`config.mk`:
```
export PLATFORM = ihp-sg13g2
export DESIGN_NAME = alu_exec
export DESIGN_NICKNAME = d
export VERILOG_FILES = /design/src/rtl/alu_exec.sv
export SDC_FILE = /design/constraint.sdc
export NUM_CORES = 1
export LEC_CHECK = 0
export ABC_AREA = 1
export BUFFER_PORTS_ARGS = -buffer_cell sg13g2_buf_4
export CORE_ASPECT_RATIO = 1.2
export CORE_MARGIN = 30
export CORE_UTILIZATION = 50
export CTS_BUF_LIST = sg13g2_buf_4
export CTS_CLUSTER_SIZE = 4
export DETAILED_ROUTE_END_ITERATION = 7
export PLACE_DENSITY = 0.72
export SETUP_SLACK_MARGIN = 0.4
export SYNTH_ARGS = -nofsm -noshare
export SYNTH_HDL_FRONTEND = slang
export SYNTH_SLANG_ARGS = --single-unit
```
`constraint.sdc`:
```
create_clock -name clk -period 3.3 [get_ports clk]
set_input_delay 0.33 -clock clk [delete_from_list [all_inputs] [get_ports clk]]
set_output_delay 0.33 -clock clk [all_outputs]
set_load 0.1 [all_outputs]
```
`src/rtl/alu_exec.sv`:
```
// -----------------------------------------------------------------------------
// alu_exec
// Execute-stage ALU with registered result and Zero/Carry flags. Single-cycle
// ops complete on the accept edge; logical shifts run serially, one bit
// position per clock, so no barrel shifter is needed. A start/busy/done
// handshake lets the upstream controller stall during serial shifts.
//
// Ports
//   clk         rising-edge clock
//   rst_n       asynchronous active-low reset
//   start       request strobe, sampled only while busy=0
//   ALUControl  4-bit operation code, sampled with start
//   InA, InB    operands, sampled with start; InB[SHW-1:0] is the shift amount
//   busy        high while a serial shift is in progress
//   done        one-cycle pulse: Out/Zero/Carry are newly valid
//   Out         registered result, held until the next completion
//   Zero        registered flag, Out==0
//   Carry       registered carry / borrow / last-shifted-out bit
// -----------------------------------------------------------------------------
module alu_exec #(
    parameter int WIDTH = 8,
    parameter int SHW   = 3
) (
    input  logic             clk,
    input  logic             rst_n,
    input  logic             start,
    input  logic [3:0]       ALUControl,
    input  logic [WIDTH-1:0] InA,
    input  logic [WIDTH-1:0] InB,
    output logic             busy,
    output logic             done,
    output logic [WIDTH-1:0] Out,
    output logic             Zero,
    output logic             Carry
);

    typedef enum logic [0:0] {
        ST_IDLE  = 1'b0,
        ST_SHIFT = 1'b1
    } state_t;

    localparam logic [3:0]     OP_ADD = 4'b0000;
    localparam logic [3:0]     OP_SUB = 4'b0001;
    localparam logic [3:0]     OP_AND = 4'b0010;
    localparam logic [3:0]     OP_OR  = 4'b0011;
    localparam logic [3:0]     OP_PAS = 4'b0100;
    localparam logic [3:0]     OP_RAN = 4'b0101;
    localparam logic [3:0]     OP_ROR = 4'b0110;
    localparam logic [3:0]     OP_SLL = 4'b0111;
    localparam logic [3:0]     OP_XOR = 4'b1000;
    localparam logic [3:0]     OP_SRL = 4'b1001;
    localparam logic [SHW-1:0] CNT_ZERO = {SHW{1'b0}};
    localparam logic [SHW-1:0] CNT_ONE  = {{(SHW-1){1'b0}}, 1'b1};
    localparam logic [WIDTH-1:0] W_ZERO = {WIDTH{1'b0}};

    // Single-cycle result: {carry, value}. Shift codes only reach here with
    // n=0, where the result is A unchanged and carry is 0.
    function automatic logic [WIDTH:0] alu_single(
        input logic [3:0]       op,
        input logic [WIDTH-1:0] a,
        input logic [WIDTH-1:0] b
    );
        logic [WIDTH:0] res;
        case (op)
            OP_ADD:  res = {1'b0, a} + {1'b0, b};
            // The extra top bit of a WIDTH+1 subtraction is the borrow.
            OP_SUB:  res = {1'b0, a} - {1'b0, b};
            OP_AND:  res = {1'b0, a & b};
            OP_OR:   res = {1'b0, a | b};
            OP_PAS:  res = {1'b0, b};
            OP_RAN:  res = {1'b0, {(WIDTH-1){1'b0}}, &a};
            OP_ROR:  res = {1'b0, {(WIDTH-1){1'b0}}, |a};
            OP_SLL:  res = {1'b0, a};
            OP_XOR:  res = {1'b0, a ^ b};
            OP_SRL:  res = {1'b0, a};
            default: res = {1'b0, b};
        endcase
        return res;
    endfunction

    state_t           state_r;
    logic [WIDTH-1:0] acc_r;
    logic [SHW-1:0]   cnt_r;
    logic             dir_left_r;

    logic [WIDTH:0]   single_s;
    logic             is_shift_s;
    logic [SHW-1:0]   shamt_s;
    logic [WIDTH-1:0] acc_next_s;
    logic             exit_bit_s;

    // Decode the incoming request and evaluate the single-cycle datapath.
    always_comb begin
        single_s   = alu_single(ALUControl, InA, InB);
        is_shift_s = (ALUControl == OP_SLL) || (ALUControl == OP_SRL);
        shamt_s    = InB[SHW-1:0];
    end

    // One-position shift of the accumulator and the bit that leaves it.
    always_comb begin
        acc_next_s = acc_r;
        exit_bit_s = 1'b0;
        if (dir_left_r) begin
            acc_next_s = {acc_r[WIDTH-2:0], 1'b0};
            exit_bit_s = acc_r[WIDTH-1];
        end else begin
            acc_next_s = {1'b0, acc_r[WIDTH-1:1]};
            exit_bit_s = acc_r[0];
        end
    end

    // Control FSM and all registered outputs.
    always_ff @(posedge clk or negedge rst_n) begin
        if (!rst_n) begin
            state_r    <= ST_IDLE;
            acc_r      <= W_ZERO;
            cnt_r      <= CNT_ZERO;
            dir_left_r <= 1'b0;
            busy       <= 1'b0;
            done       <= 1'b0;
            Out        <= W_ZERO;
            Zero       <= 1'b1;
            Carry      <= 1'b0;
        end else begin
            done <= 1'b0;
            case (state_r)
                ST_IDLE: begin
                    if (start) begin
                        if (is_shift_s && (shamt_s != CNT_ZERO)) begin
                            acc_r      <= InA;
                            cnt_r      <= shamt_s;
                            dir_left_r <= (ALUControl == OP_SLL);
                            busy       <= 1'b1;
                            state_r    <= ST_SHIFT;
                        end else begin
                            Out   <= single_s[WIDTH-1:0];
                            Carry <= single_s[WIDTH];
                            Zero  <= (single_s[WIDTH-1:0] == W_ZERO);
                            done  <= 1'b1;
                        end
                    end else begin
                        state_r <= ST_IDLE;
                    end
                end
                ST_SHIFT: begin
                    acc_r <= acc_next_s;
                    cnt_r <= cnt_r - CNT_ONE;
                    // Last step: publish the result; intermediate values stay hidden.
                    if (cnt_r == CNT_ONE) begin
                        Out     <= acc_next_s;
                        Carry   <= exit_bit_s;
                        Zero    <= (acc_next_s == W_ZERO);
                        done    <= 1'b1;
                        busy    <= 1'b0;
                        state_r <= ST_IDLE;
                    end else begin
                        state_r <= ST_SHIFT;
                    end
                end
                default: begin
                    busy    <= 1'b0;
                    state_r <= ST_IDLE;
                end
            endcase
        end
    end

endmodule
```
==> results of run 1 <==
## registers in the layout, summed over array words and instances, names as in the netlist
signal / flops
busy: 1
cnt_r: 3
Zero: 1
state_r: 1
Carry: 1
dir_left_r: 1
done: 1
Out: 8
acc_r: 8
## per-stage QoR
step	utilization (%)	total power, mW	hold WS, ps	setup slack (ps)	instance area, µm²
after floorplan	-	1.17	271	1650	3780
after global placement	58.0	1.38	283	1330	4310
after detailed placement	58.0	1.39	285	1300	4310
after CTS	59.1	1.52	300	1500	4400
after global routing	59.1	1.60	314	1320	4400
final	59.1	1.50	298	1500	4400
## layout by cell type, fill, tap and decap left out, types with 4 or more instances in the layout
| cell type | n |
|---|---|
| sg13g2_a21oi_1 | 29 |
| sg13g2_a221oi_1 | 5 |
| sg13g2_a22oi_1 | 7 |
| sg13g2_buf_1 | 12 |
| sg13g2_buf_4 | 39 |
| sg13g2_dfrbpq_1 | 25 |
| sg13g2_inv_1 | 54 |
| sg13g2_nand2_1 | 54 |
| sg13g2_nand2_2 | 8 |
| sg13g2_nand2b_1 | 4 |
| sg13g2_nand3_1 | 23 |
| sg13g2_nand4_1 | 4 |
| sg13g2_nor2_1 | 28 |
| sg13g2_nor3_1 | 5 |
| sg13g2_o21ai_1 | 45 |
| sg13g2_xnor2_1 | 10 |
## final cells by class
| class | count | area, µm² | area share (%) |
|---|---|---|---|
| clock buffers | 5 | 72.6 | 1.65 |
| multi-input cells | 241 | 2200 | 49.9 |
| flip-flops and latches | 25 | 1220 | 27.8 |
| inverters | 54 | 310 | 7.05 |
| repair buffers | 46 | 581 | 13.2 |
| clock inverters | 3 | 16.3 | 0.371 |
## critical path: stages
cell            delay (ps)
sg13g2_buf_4            70
sg13g2_nor2_2           90
sg13g2_nand2_2         140
sg13g2_nand3_1          80
sg13g2_nand3_1         100
sg13g2_a21oi_1         150
sg13g2_nand2_1         100
sg13g2_nand3_1          90
sg13g2_nand2_2          70
sg13g2_nand2_2          40
sg13g2_nand2_2          70
sg13g2_nand2_2          40
sg13g2_nand2_1          70
sg13g2_nand2_2          50
sg13g2_nand2_1          60
sg13g2_nand2_2          50
sg13g2_nand2_1          50
sg13g2_nand2_1          40
sg13g2_nand3_1         110
sg13g2_a21oi_1          80
## how the worst max path moves through the flow
stage | start | to | slack, ps | cells past startpoint
after floorplan | ALUControl[3] | Out[7] | 1650 | 19
after global placement | InB[0] | Out[7] | 1330 | 15
after detailed placement | ALUControl[3] | Carry | 1300 | 20
after CTS | ALUControl[3] | Carry | 1500 | 20
after global routing | ALUControl[1] | Carry | 1320 | 20
final | ALUControl[3] | Carry | 1500 | 20
## kinds of logic after synthesis
kind of cell           after synthesis
AO/OA/AOI/OAI                       89
buffers and inverters               61
AND/OR/NAND/NOR                    140
XOR/XNOR                            12
flip-flops                          25
## power groups by stage
stage / sequential, mW / clock [mW] / combinational (mW)
2_1_floorplan: 0.852 / 0 / 0.323
3_3_place_gp: 0.667 / 0 / 0.713
3_5_place_dp: 0.670 / 0 / 0.719
4_1_cts: 0.665 / 0.129 / 0.722
5_1_grt: 0.676 / 0.140 / 0.780
6_report: 0.664 / 0.124 / 0.715
## per-layer routing
layer | vias to the layer above | global-route usage, %
Metal4 | 0 | 0.0849
Metal3 | 54 | 8.07
Metal2 | 1023 | 14.0
Metal1 | 1190 | -
Metal5 | - | 0
==> summary.txt, run 1 <==
Die
  – Initial standard-cell utilization of the core: 50.9%
  – Chip width: 139 µm
  – Number of standard-cell rows in the floorplan: 25
  – Core ar.: 0.00744 mm²
  – Number of primary I/O pins: 35
  – Die Footprint: 0.0216 mm²
  – Die outline height: 155 µm
  – Tap Count: 0

Status
  – Result of the run: completed

Route
  – Wire length reported by the detailed router: 8.51 mm
  – Post-route ant nets: 0
  – Number of vias per cell: 6.06
  – Length of routed Metal3 wiring: 3.67 mm
  – Highest routing layer actually used: Metal4
  – Via count: 2267
  – DR WL/cell: 22.8 µm
  – Metal2 layer wirelength in the final routing: 4.55 mm
  – Number of detailed-route iterations in the first pass: 4
  – Amount of wire on Metal4 after detailed routing: 296 µm
  – Initial detailed-routing violation count: 140
  – DRC viols: 0

Clocking
  – Max H-tree Level: 2
  – Clock root cell: sg13g2_buf_4
  – CTS tree: built
  – Setup Buffers After CTS: 0
  – Clock edge transition at the registers on the reported setup and hold paths: 50 ps
  – Clock latency on the worst-skew pair: 190 ps
  – Cts bufs inserted: 5
  – Cts hold-fix bufs: 0
  – Resized Gates After CTS: 0
  – Number of clock sinks seen by CTS: 25
  – Max Root-Sink Buffers: 2

STA
  – Count of final setup violators: 0
  – Maximum frequency from static timing analysis: 554 MHz
  – Setup repair after global routing missed its margin: false
  – Final Hold Violating Endpoints: 0
  – Slew Viols, Final: 0
  – Relative slew slack: 86.8%
  – Number of max-fanout violations in the final report: 0
  – Maximum clock skew at final layout: 4.17 ps
  – Crit path time final: 1800 ps
  – Total Neg Setup Slack: 0 ps
  – Portion of the clock cycle consumed by the worst path in the final layout: 54.7%
  – Transition time at the pin with the least slew margin: 330 ps

Worst hold path
  – Hold wc startpoint: Out[6]
  – Hold-critical path endpoint: Out[6]
  – Tightest Hold Check Type: reg -> reg
  – Worst Hold Path Cells: 2

Place
  – Weighted congestion reported at the end of routability-driven placement: 0.498
  – Number of port buffers: 34
  – DPL Wire Length: 7.08 mm
  – Number of instances in the placed design: 366

Setup path
  – Biggest fanout along the worst timing path: 8
  – Number of cells on the worst reg-to-reg path: 13
  – Endpoint kind of the worst setup timing path: flop
  – Startpoint of the worst-slack reg-to-reg timing path: state_r
  – R2R setup slack: 2030 ps
  – WP data required: 3370 ps
  – Crit path launch type: input pin
  – Start-to-end type of the worst setup path: in -> reg
  – Arrival time reported for the critical path endpoint: 1870 ps
  – Capturing point of the worst reg2reg path: Zero

Logic synthesis
  – Post-Syn Instances: 327
  – Biggest area contributors in the synthesized netlist: sg13g2_dfrbpq_1 32%, sg13g2_o21ai_1 11%, sg13g2_nand2_1 10%
  – Most frequently used cell type in the post-synthesis netlist: sg13g2_nand2_1
  – Library cells used by synthesis: 25
  – Flip-flop and latch count after synthesis: 25
  – Cell taking the most area after synthesis: sg13g2_dfrbpq_1
  – Post-synthesis compound-gate area fraction: 22.7%
  – Synthesized net count: 350
  – Area fraction of the dominant cell type after synthesis: 32.4%
  – Post-synthesis instance area: 0.00378 mm²
  – Mux share of post-synthesis cell area: 0%
  – Simple-gate share of the synthesized area: 30.7%
  – Most used DFF post-synth: sg13g2_dfrbpq_1
  – Synth Area per Inst: 11.6 µm²
  – Parity-gate share of the synthesized area counting xor and xnor cells: 4.60%
  – Sequential fraction of the synthesis area: 32.4%
  – Yosys warns: 1
  – Dominant combinational cell family by area after synthesis: simple AND/OR/NAND/NOR gates
  – Commonest cells in the netlist: 54 x sg13g2_nand2_1, 51 x sg13g2_inv_1, 45 x sg13g2_o21ai_1

Pwr
  – Combinational fraction of design power: 47.6%
  – Fraction of power consumed by sequential logic: 44.2%
  – Peak supply drop: 2.25 mV
  – Switching power total: 620 µW
  – Design internal power: 882 µW
  – Net Sw Frac: 41.3%
  – Power per standard cell area: 341 mW/mm²
  – Static leakage: 208 nW
  – Share of power burned in the clock network: 8.2%

Cells and area
  – Signed area change from the synthesized netlist to the final layout: 16.3%
  – Total of fill cells in the finished design: 443
  – Ratio of cells with drive above 1 in the final layout: 14.4%
  – Total inserted antenna cells: 0
  – Final #Nets: 396
  – Final non-filler cell total: 374

GRT
  – Antenna violations before repair: 0
  – Global-route wire length before repair: 13.4 mm
  – Total overflow reported by the global router: 0
  – Via count of the first global-routing pass: 2173
  – GRT Resource Usage Total: 5.37%
  – Largest net degree at the start of global routing: 9

Job
  – Max-cap violations: 0
Power figures use the tool's default switching activity.
==> run 2, diff against run 1 <==
==> constraint.sdc (replaced) <==
create_clock -name clk -period 1.9 [get_ports clk]
set_input_delay 0.19 -clock clk [delete_from_list [all_inputs] [get_ports clk]]
set_output_delay 0.19 -clock clk [all_outputs]
set_load 0.1 [all_outputs]
==> run 2 against run 1 <==
Die area did not move; hold slack got worse by 99 ps; sequential power rose by 73%; count of clock-buffer cells in the layout did not move; sequential cell count did not move; register-to-register slack got worse by 1500 ps; first-iteration DRC count rose by 66%; largest cell class unchanged; critical path type unchanged.
==> summary.txt, run 2 (synthesis results as in run 1) <==
Clocking
  – CTS tree: built
  – Clock latency on the worst-skew pair: 200 ps (about the same)
  – Clock root cell: sg13g2_buf_4
  – Cts hold-fix bufs: 0 (unchanged)
  – Max Root-Sink Buffers: 2 (unchanged)
  – Clock edge transition at the registers on the reported setup and hold paths: 50 ps (about the same)
  – Max H-tree Level: 2 (unchanged)
  – Cts bufs inserted: 5 (unchanged)
  – Number of clock sinks seen by CTS: 25 (unchanged)

STA
  – Maximum frequency from static timing analysis: 646 MHz
  – Count of final setup violators: 0 (unchanged)
  – Final Hold Violating Endpoints: 0 (unchanged)
  – Maximum clock skew at final layout: 5.45 ps (+1.28 ps)
  – Total Neg Setup Slack: 0 ps (unchanged)
  – Crit path time final: 1550 ps
  – Number of max-fanout violations in the final report: 0 (unchanged)
  – Relative slew slack: 89.5% (+2.6 points)
  – Slew Viols, Final: 0 (unchanged)
  – Setup repair after global routing missed its margin: true
  – Portion of the clock cycle consumed by the worst path in the final layout: 81.4%
  – Transition time at the pin with the least slew margin: 264 ps (-66.2 ps)

Route
  – Number of detailed-route iterations in the first pass: 5 (+1)
  – DR WL/cell: 22.6 µm (-0.65%)
  – Via count: 2500 (+10%)
  – DRC viols: 0 (unchanged)
  – Post-route ant nets: 0 (unchanged)
  – Wire length reported by the detailed router: 9.65 mm (+13%)
  – Initial detailed-routing violation count: 232 (+66%)
  – Number of vias per cell: 5.85 (-3.4%)

Setup path
  – Endpoint kind of the worst setup timing path: flop
  – Crit path launch type: input pin
  – Biggest fanout along the worst timing path: 6 (-2)
  – Arrival time reported for the critical path endpoint: 1630 ps (-240 ps)
  – Start-to-end type of the worst setup path: in -> reg
  – R2R setup slack: 560 ps (-1470 ps)
  – WP data required: 1980 ps (-1390 ps)

Pwr
  – Power per standard cell area: 535 mW/mm² (+57%)
  – Peak supply drop: 2.99 mV (+33%)
  – Static leakage: 181 nW (-13%)

Cells and area
  – Ratio of cells with drive above 1 in the final layout: 18.5% (+4.1 points)
  – Total of fill cells in the finished design: 395 (-11%)
  – Signed area change from the synthesized netlist to the final layout: 34.4%
  – Sequential cell area: 0.00122 mm² (unchanged)
  – Final #Nets: 449 (+13%)
  – Total inserted antenna cells: 0 (unchanged)
  – Highest-count cells in the layout ignoring fill and taps: 60 x sg13g2_buf_1, 53 x sg13g2_inv_1, 45 x sg13g2_o21ai_1, 44 x sg13g2_nand2_1, 34 x sg13g2_buf_4
  – Footprint of the multi-input gates: 0.00228 mm² (+3.6%)
  – Biggest registers after layout: Out (8), acc_r (8), cnt_r (3)
  – Utilization after layout: 68.3% (+9.2 points)
  – Finished layout cell area: 0.00508 mm² (+16%)
  – Most frequent standard cell in the layout excluding fill and tap cells: sg13g2_buf_1

Status
  – Result of the run: completed

Die
  – Die outline height: 155 µm (unchanged)
  – Number of primary I/O pins: 35 (unchanged)
  – Core ar.: 0.00744 mm² (unchanged)
  – Number of standard-cell rows in the floorplan: 25 (unchanged)
  – Tap Count: 0 (unchanged)
  – Chip width: 139 µm (unchanged)
  – Initial standard-cell utilization of the core: 50.9% (unchanged)
  – Die Footprint: 0.0216 mm² (unchanged)

GRT
  – GRT Resource Usage Total: 5.84% (+0.48 points)
  – Largest net degree at the start of global routing: 9 (unchanged)
  – Antenna violations before repair: 0 (unchanged)
  – Via count of the first global-routing pass: 2328 (+7.1%)
  – Global-route wire length before repair: 14.5 mm (+8.4%)
  – Total overflow reported by the global router: 0 (unchanged)

Worst hold path
  – Tightest Hold Check Type: in -> async

Place
  – Weighted congestion reported at the end of routability-driven placement: 0.497 (-0.22%)
  – Number of port buffers: 34 (unchanged)
  – DPL Wire Length: 7.34 mm (+3.7%)
  – Placed cell areas: 0.00439 mm² (+1.8%)

Job
  – Max-cap violations: 0 (unchanged)
[run 2: cell types whose count changed in the layout (fill, tap and decap cells not counted), moves of 5 or more]
cell            previous run  this run
sg13g2_nand2_1            54        44
sg13g2_buf_4              39        34
sg13g2_buf_16              0         5
sg13g2_buf_1              12        60
sg13g2_nand2_2             8        18
[run 2: worst paths after layout]
kind	to	startpoint	cells after the start
worst max-delay path	Zero	InB[0]	20
max in group asynchronous	done	rst_n	3
min in group clk	acc_r[4]	InA[4]	3
worst min-delay path	Out[4]	rst_n	1
worst max register to register	Zero	state_r	13
worst min register to register	Out[6]	Out[6]	2
[run 2: cell type report]
type,instances,share of cell area [%]
Multi-Input combinational cell,241,44.8
Sequential cell,25,24.1
Clock buffer,5,1.43
Clock inverter,3,0.321
Inverter,54,6.64
Timing Repair Buffer,99,22.8
[run 2: critical path, cell delays in order]
cell,delay (ps)
sg13g2_buf_16,60
sg13g2_inv_8,20
sg13g2_nand3_1,140
sg13g2_buf_1,110
sg13g2_nand2_2,30
sg13g2_xnor2_1,110
sg13g2_xnor2_1,120
sg13g2_nand3_1,140
sg13g2_nand2_2,70
sg13g2_nand2_2,60
sg13g2_nand2_2,50
sg13g2_nand2_2,60
sg13g2_nand2_2,40
sg13g2_nand2_2,60
sg13g2_nand3_1,60
sg13g2_nand2_2,70
sg13g2_nor2_2,50
sg13g2_nand3_1,80
sg13g2_nand2_1,60
sg13g2_nand2_2,40
[run 2: layer usage]
layer   global-route usage, %  routed length, µm  vias to the layer above
Metal1                      -                  -                     1305
Metal2                   15.9               5160                     1085
Metal3                   8.17               3790                      110
Metal4                  0.297                702                        0
Metal5                      0                  0                        -
[run 2: what timing repair did]
item                       in CTS  in global routing
setup buffers                  27                 16
hold endpoints to repair        0                  0
setup endpoints to repair       3                 22
gates resized for setup        14                 27
pin swaps                      17                 28
cloned                          0                  0
[run 2: per-stage QoR]
step           hold slack [ps]  std cells  setup slack [ps]  power [mW]
2_1_floorplan              271        327               395        2.04
3_3_place_gp               282        376              88.2        2.40
3_5_place_dp               284        376              48.0        2.42
4_1_cts                    191        411               389        2.66
5_1_grt                    181        427               237        2.88
6_report                   198        427               353        2.72
[run 2: power breakdown]
part           total, mW  internal [mW]  switching, mW
clock              0.214          0.102          0.112
sequential          1.15           1.06         0.0948
combinational       1.35          0.447          0.907
total               2.72           1.61           1.11
==> run 3, diff against run 2 <==
--- a/config.mk
+++ b/config.mk
@@ -13,7 +13,7 @@
 export CTS_BUF_LIST = sg13g2_buf_4
 export CTS_CLUSTER_SIZE = 4
 export DETAILED_ROUTE_END_ITERATION = 7
-export PLACE_DENSITY = 0.72
+export PLACE_DENSITY = 0.74
 export SETUP_SLACK_MARGIN = 0.4
 export SYNTH_ARGS = -nofsm -noshare
 export SYNTH_HDL_FRONTEND = slang
==> constraint.sdc (replaced) <==
create_clock -name clk -period 1.4 [get_ports clk]
set_input_delay 0.14 -clock clk [delete_from_list [all_inputs] [get_ports clk]]
set_output_delay 0.14 -clock clk [all_outputs]
set_load 0.1 [all_outputs]
==> run 3 against run 2 <==
The flow now finishes with violations (negative setup slack); count of clock-buffer cells in the layout unchanged; first-iteration DRC count down 1.7%; register-to-register slack worse by 520 ps; clock skew down 0.56 ps; sequential share of layout area down 2.7 points; via count up 12%; critical path type unchanged; largest cell class unchanged.
==> summary.txt, run 3 (synthesis results as in run 1) <==
Status
  – Result of the run: complete, but fails checks
  – Violated checks: negative setup slack

Cells and area
  – Most frequent standard cell in the layout excluding fill and tap cells: sg13g2_buf_1
  – Signed area change from the synthesized netlist to the final layout: 51.6%
  – Sequential cell area: 0.00122 mm² (unchanged)
  – Highest-count cells in the layout ignoring fill and taps: 109 x sg13g2_buf_1, 50 x sg13g2_inv_1, 45 x sg13g2_nand2_1, 45 x sg13g2_o21ai_1, 34 x sg13g2_buf_4
  – Footprint of the multi-input gates: 0.00233 mm² (+2.4%)
  – Utilization after layout: 77.1% (+8.8 points)
  – Total inserted antenna cells: 0 (unchanged)
  – Ratio of cells with drive above 1 in the final layout: 22.1% (+3.6 points)
  – Biggest registers after layout: Out (8), acc_r (8), cnt_r (3)
  – Final #Nets: 516 (+15%)
  – Total of fill cells in the finished design: 339 (-14%)

Setup path
  – CP cell instances: buf_16, nor2_2, nand2_2, o21ai_1, xnor2_1, nand2_2, buf_1, nand2_2, xor2_1, a22oi_1, buf_1, buf_1, buf_1, buf_1, buf_1, buf_2, nor2_2, nor3_2, a21oi_1
  – Endpoint kind of the worst setup timing path: flop
  – Worst setup endpoint: Out[2]
  – Cell count along the critical path: 19 (-5.0%)
  – Worst setup path startpoint: ALUControl[1]
  – Largest incremental delay on the critical path: 140 ps (about the same)
  – Top delay family on crit path: buffers and inverters
  – Number of cells on the worst reg-to-reg path: 13 (unchanged)
  – Crit path launch type: input pin
  – Start-to-end type of the worst setup path: in -> reg
  – Highest-delay cell along the critical path: sg13g2_xnor2_1
  – Buf+Inv Stages, Crit Path: 8 (+5)
  – Capturing point of the worst reg2reg path: Zero
  – R2R setup slack: 40 ps (-520 ps)
  – Crit path top cell by count: sg13g2_buf_1
  – WP data required: 1470 ps (-510 ps)
  – Biggest fanout along the worst timing path: 5 (-1)
  – Startpoint of the worst-slack reg-to-reg timing path: state_r
  – Arrival time reported for the critical path endpoint: 1600 ps (-30 ps)

GRT
  – GRT Resource Usage Total: 6.03% (+0.19 points)
  – Antenna violations before repair: 0 (unchanged)
  – Total overflow reported by the global router: 0 (unchanged)
  – Via count of the first global-routing pass: 2574 (+11%)
  – GR Util Metal4: 0.170% (-0.13 points)
  – GR Layer Usage Metal2: 16.7% (+0.81 points)
  – Metal3 track demand over resource: 8.32% (+0.15 points)
  – Global-route wire length before repair: 15.2 mm (+4.4%)
  – Routing layer with the top usage in global route: Metal2
  – Largest net degree at the start of global routing: 9 (unchanged)

Route
  – Number of detailed-route iterations in the first pass: 4 (-1)
  – Via count: 2807 (+12%)
  – DRC viols: 0 (unchanged)
  – Initial detailed-routing violation count: 228 (-1.7%)
  – Number of vias per cell: 5.68 (-2.9%)
  – Wire length reported by the detailed router: 10.2 mm (+6.0%)
  – Post-route ant nets: 0 (unchanged)
  – DR WL/cell: 20.7 µm (-8.4%)

Clocking
  – Cts bufs inserted: 5 (unchanged)
  – Clock edge transition at the registers on the reported setup and hold paths: 50 ps (about the same)
  – Clock root cell: sg13g2_buf_4
  – Max Root-Sink Buffers: 2 (unchanged)
  – CTS tree: built
  – Cts hold-fix bufs: 0 (unchanged)
  – Clock latency on the worst-skew pair: 200 ps (about the same)
  – Max H-tree Level: 2 (unchanged)
  – Number of clock sinks seen by CTS: 25 (unchanged)

Die
  – Initial standard-cell utilization of the core: 50.9% (unchanged)
  – Chip width: 139 µm (unchanged)
  – Number of standard-cell rows in the floorplan: 25 (unchanged)
  – Tap Count: 0 (unchanged)
  – Core ar.: 0.00744 mm² (unchanged)
  – Number of primary I/O pins: 35 (unchanged)
  – Die outline height: 155 µm (unchanged)
  – Die Footprint: 0.0216 mm² (unchanged)

Pwr
  – Peak supply drop: 6.15 mV (+110%)
  – Power per standard cell area: 675 mW/mm² (+26%)
  – Static leakage: 153 nW (-16%)

STA
  – Count of final setup violators: 6 (+6)
  – Slew Viols, Final: 0 (unchanged)
  – Setup repair after global routing missed its margin: true
  – Tightest hold margin: 162 ps (-36.5 ps)
  – Transition time at the pin with the least slew margin: 217 ps (-47.1 ps)
  – Portion of the clock cycle consumed by the worst path in the final layout: 109%
  – Maximum clock skew at final layout: 4.89 ps (-0.563 ps)
  – Final Hold Violating Endpoints: 0 (unchanged)
  – Number of max-fanout violations in the final report: 0 (unchanged)
  – Relative slew slack: 91.3% (+1.9 points)
  – Crit path time final: 1530 ps
  – Maximum frequency from static timing analysis: 653 MHz
  – Worst-case setup margin in the final layout: -131 ps (-484 ps)

Worst hold path
  – Tightest Hold Check Type: in -> async

Place
  – DPL Wire Length: 7.69 mm (+4.8%)
  – Number of port buffers: 34 (unchanged)
  – Weighted congestion reported at the end of routability-driven placement: 0.498 (+0.32%)

Job
  – Max-cap violations: 0 (unchanged)
run 3: changes by cell type in the layout (fill, tap and decap cells not counted), sizes merged:
cell,delta
buf,+67
run 3: worst min path at each step:
stage          cells past startpoint  slack, ps      to
3_5_place_dp                       2        280    Zero
5_1_grt                            1        150  Out[7]
6_report                           1        160  Out[7]
4_1_cts                            1        150  Out[7]
2_1_floorplan                      0        240   Carry
3_3_place_gp                       2        280  Out[3]
run 3: final cells by class:
type / instances / area share [%]
Multi-Input combinational cell: 241 / 40.6
Timing Repair Buffer: 166 / 30.6
Sequential cell: 25 / 21.4
Inverter: 54 / 5.85
Clock buffer: 5 / 1.27
Clock inverter: 3 / 0.285
run 3: per-stage QoR:
stage	power (mW)	setup WS [ps]	cells	TNS, ps	instance area [µm²]
2_1_floorplan	2.81	-54.3	327	-122	3860
5_1_grt	4.08	-236	494	-1270	5740
3_3_place_gp	3.38	-267	448	-1130	5000
4_1_cts	3.78	-83.5	478	-207	5390
6_report	3.87	-131	494	-487	5740
3_5_place_dp	3.41	-319	448	-1420	5000
run 3: metal layers:
metal	vias up	wire length [µm]	share of wire, %
Metal5	-	0	0
Metal4	0	798	7.8
Metal3	124	3880	38
Metal2	1243	5560	54
Metal1	1440	-	-
run 3: timing repair:
| action | 4_1_cts | 5_1_grt |
|---|---|---|
| endpoints found under the setup margin | 24 | 25 |
| pin swaps | 22 | 15 |
| endpoints found under the hold margin | 0 | 0 |
| resized for setup | 22 | 35 |
| gates cloned | 0 | 0 |
| setup buffers | 22 | 16 |
run 3: report_power, final:
part           switching [mW]  total [mW]  internal (mW)
registers               0.134        1.57           1.43
clock network           0.158       0.297          0.139
logic                    1.28        2.01          0.722
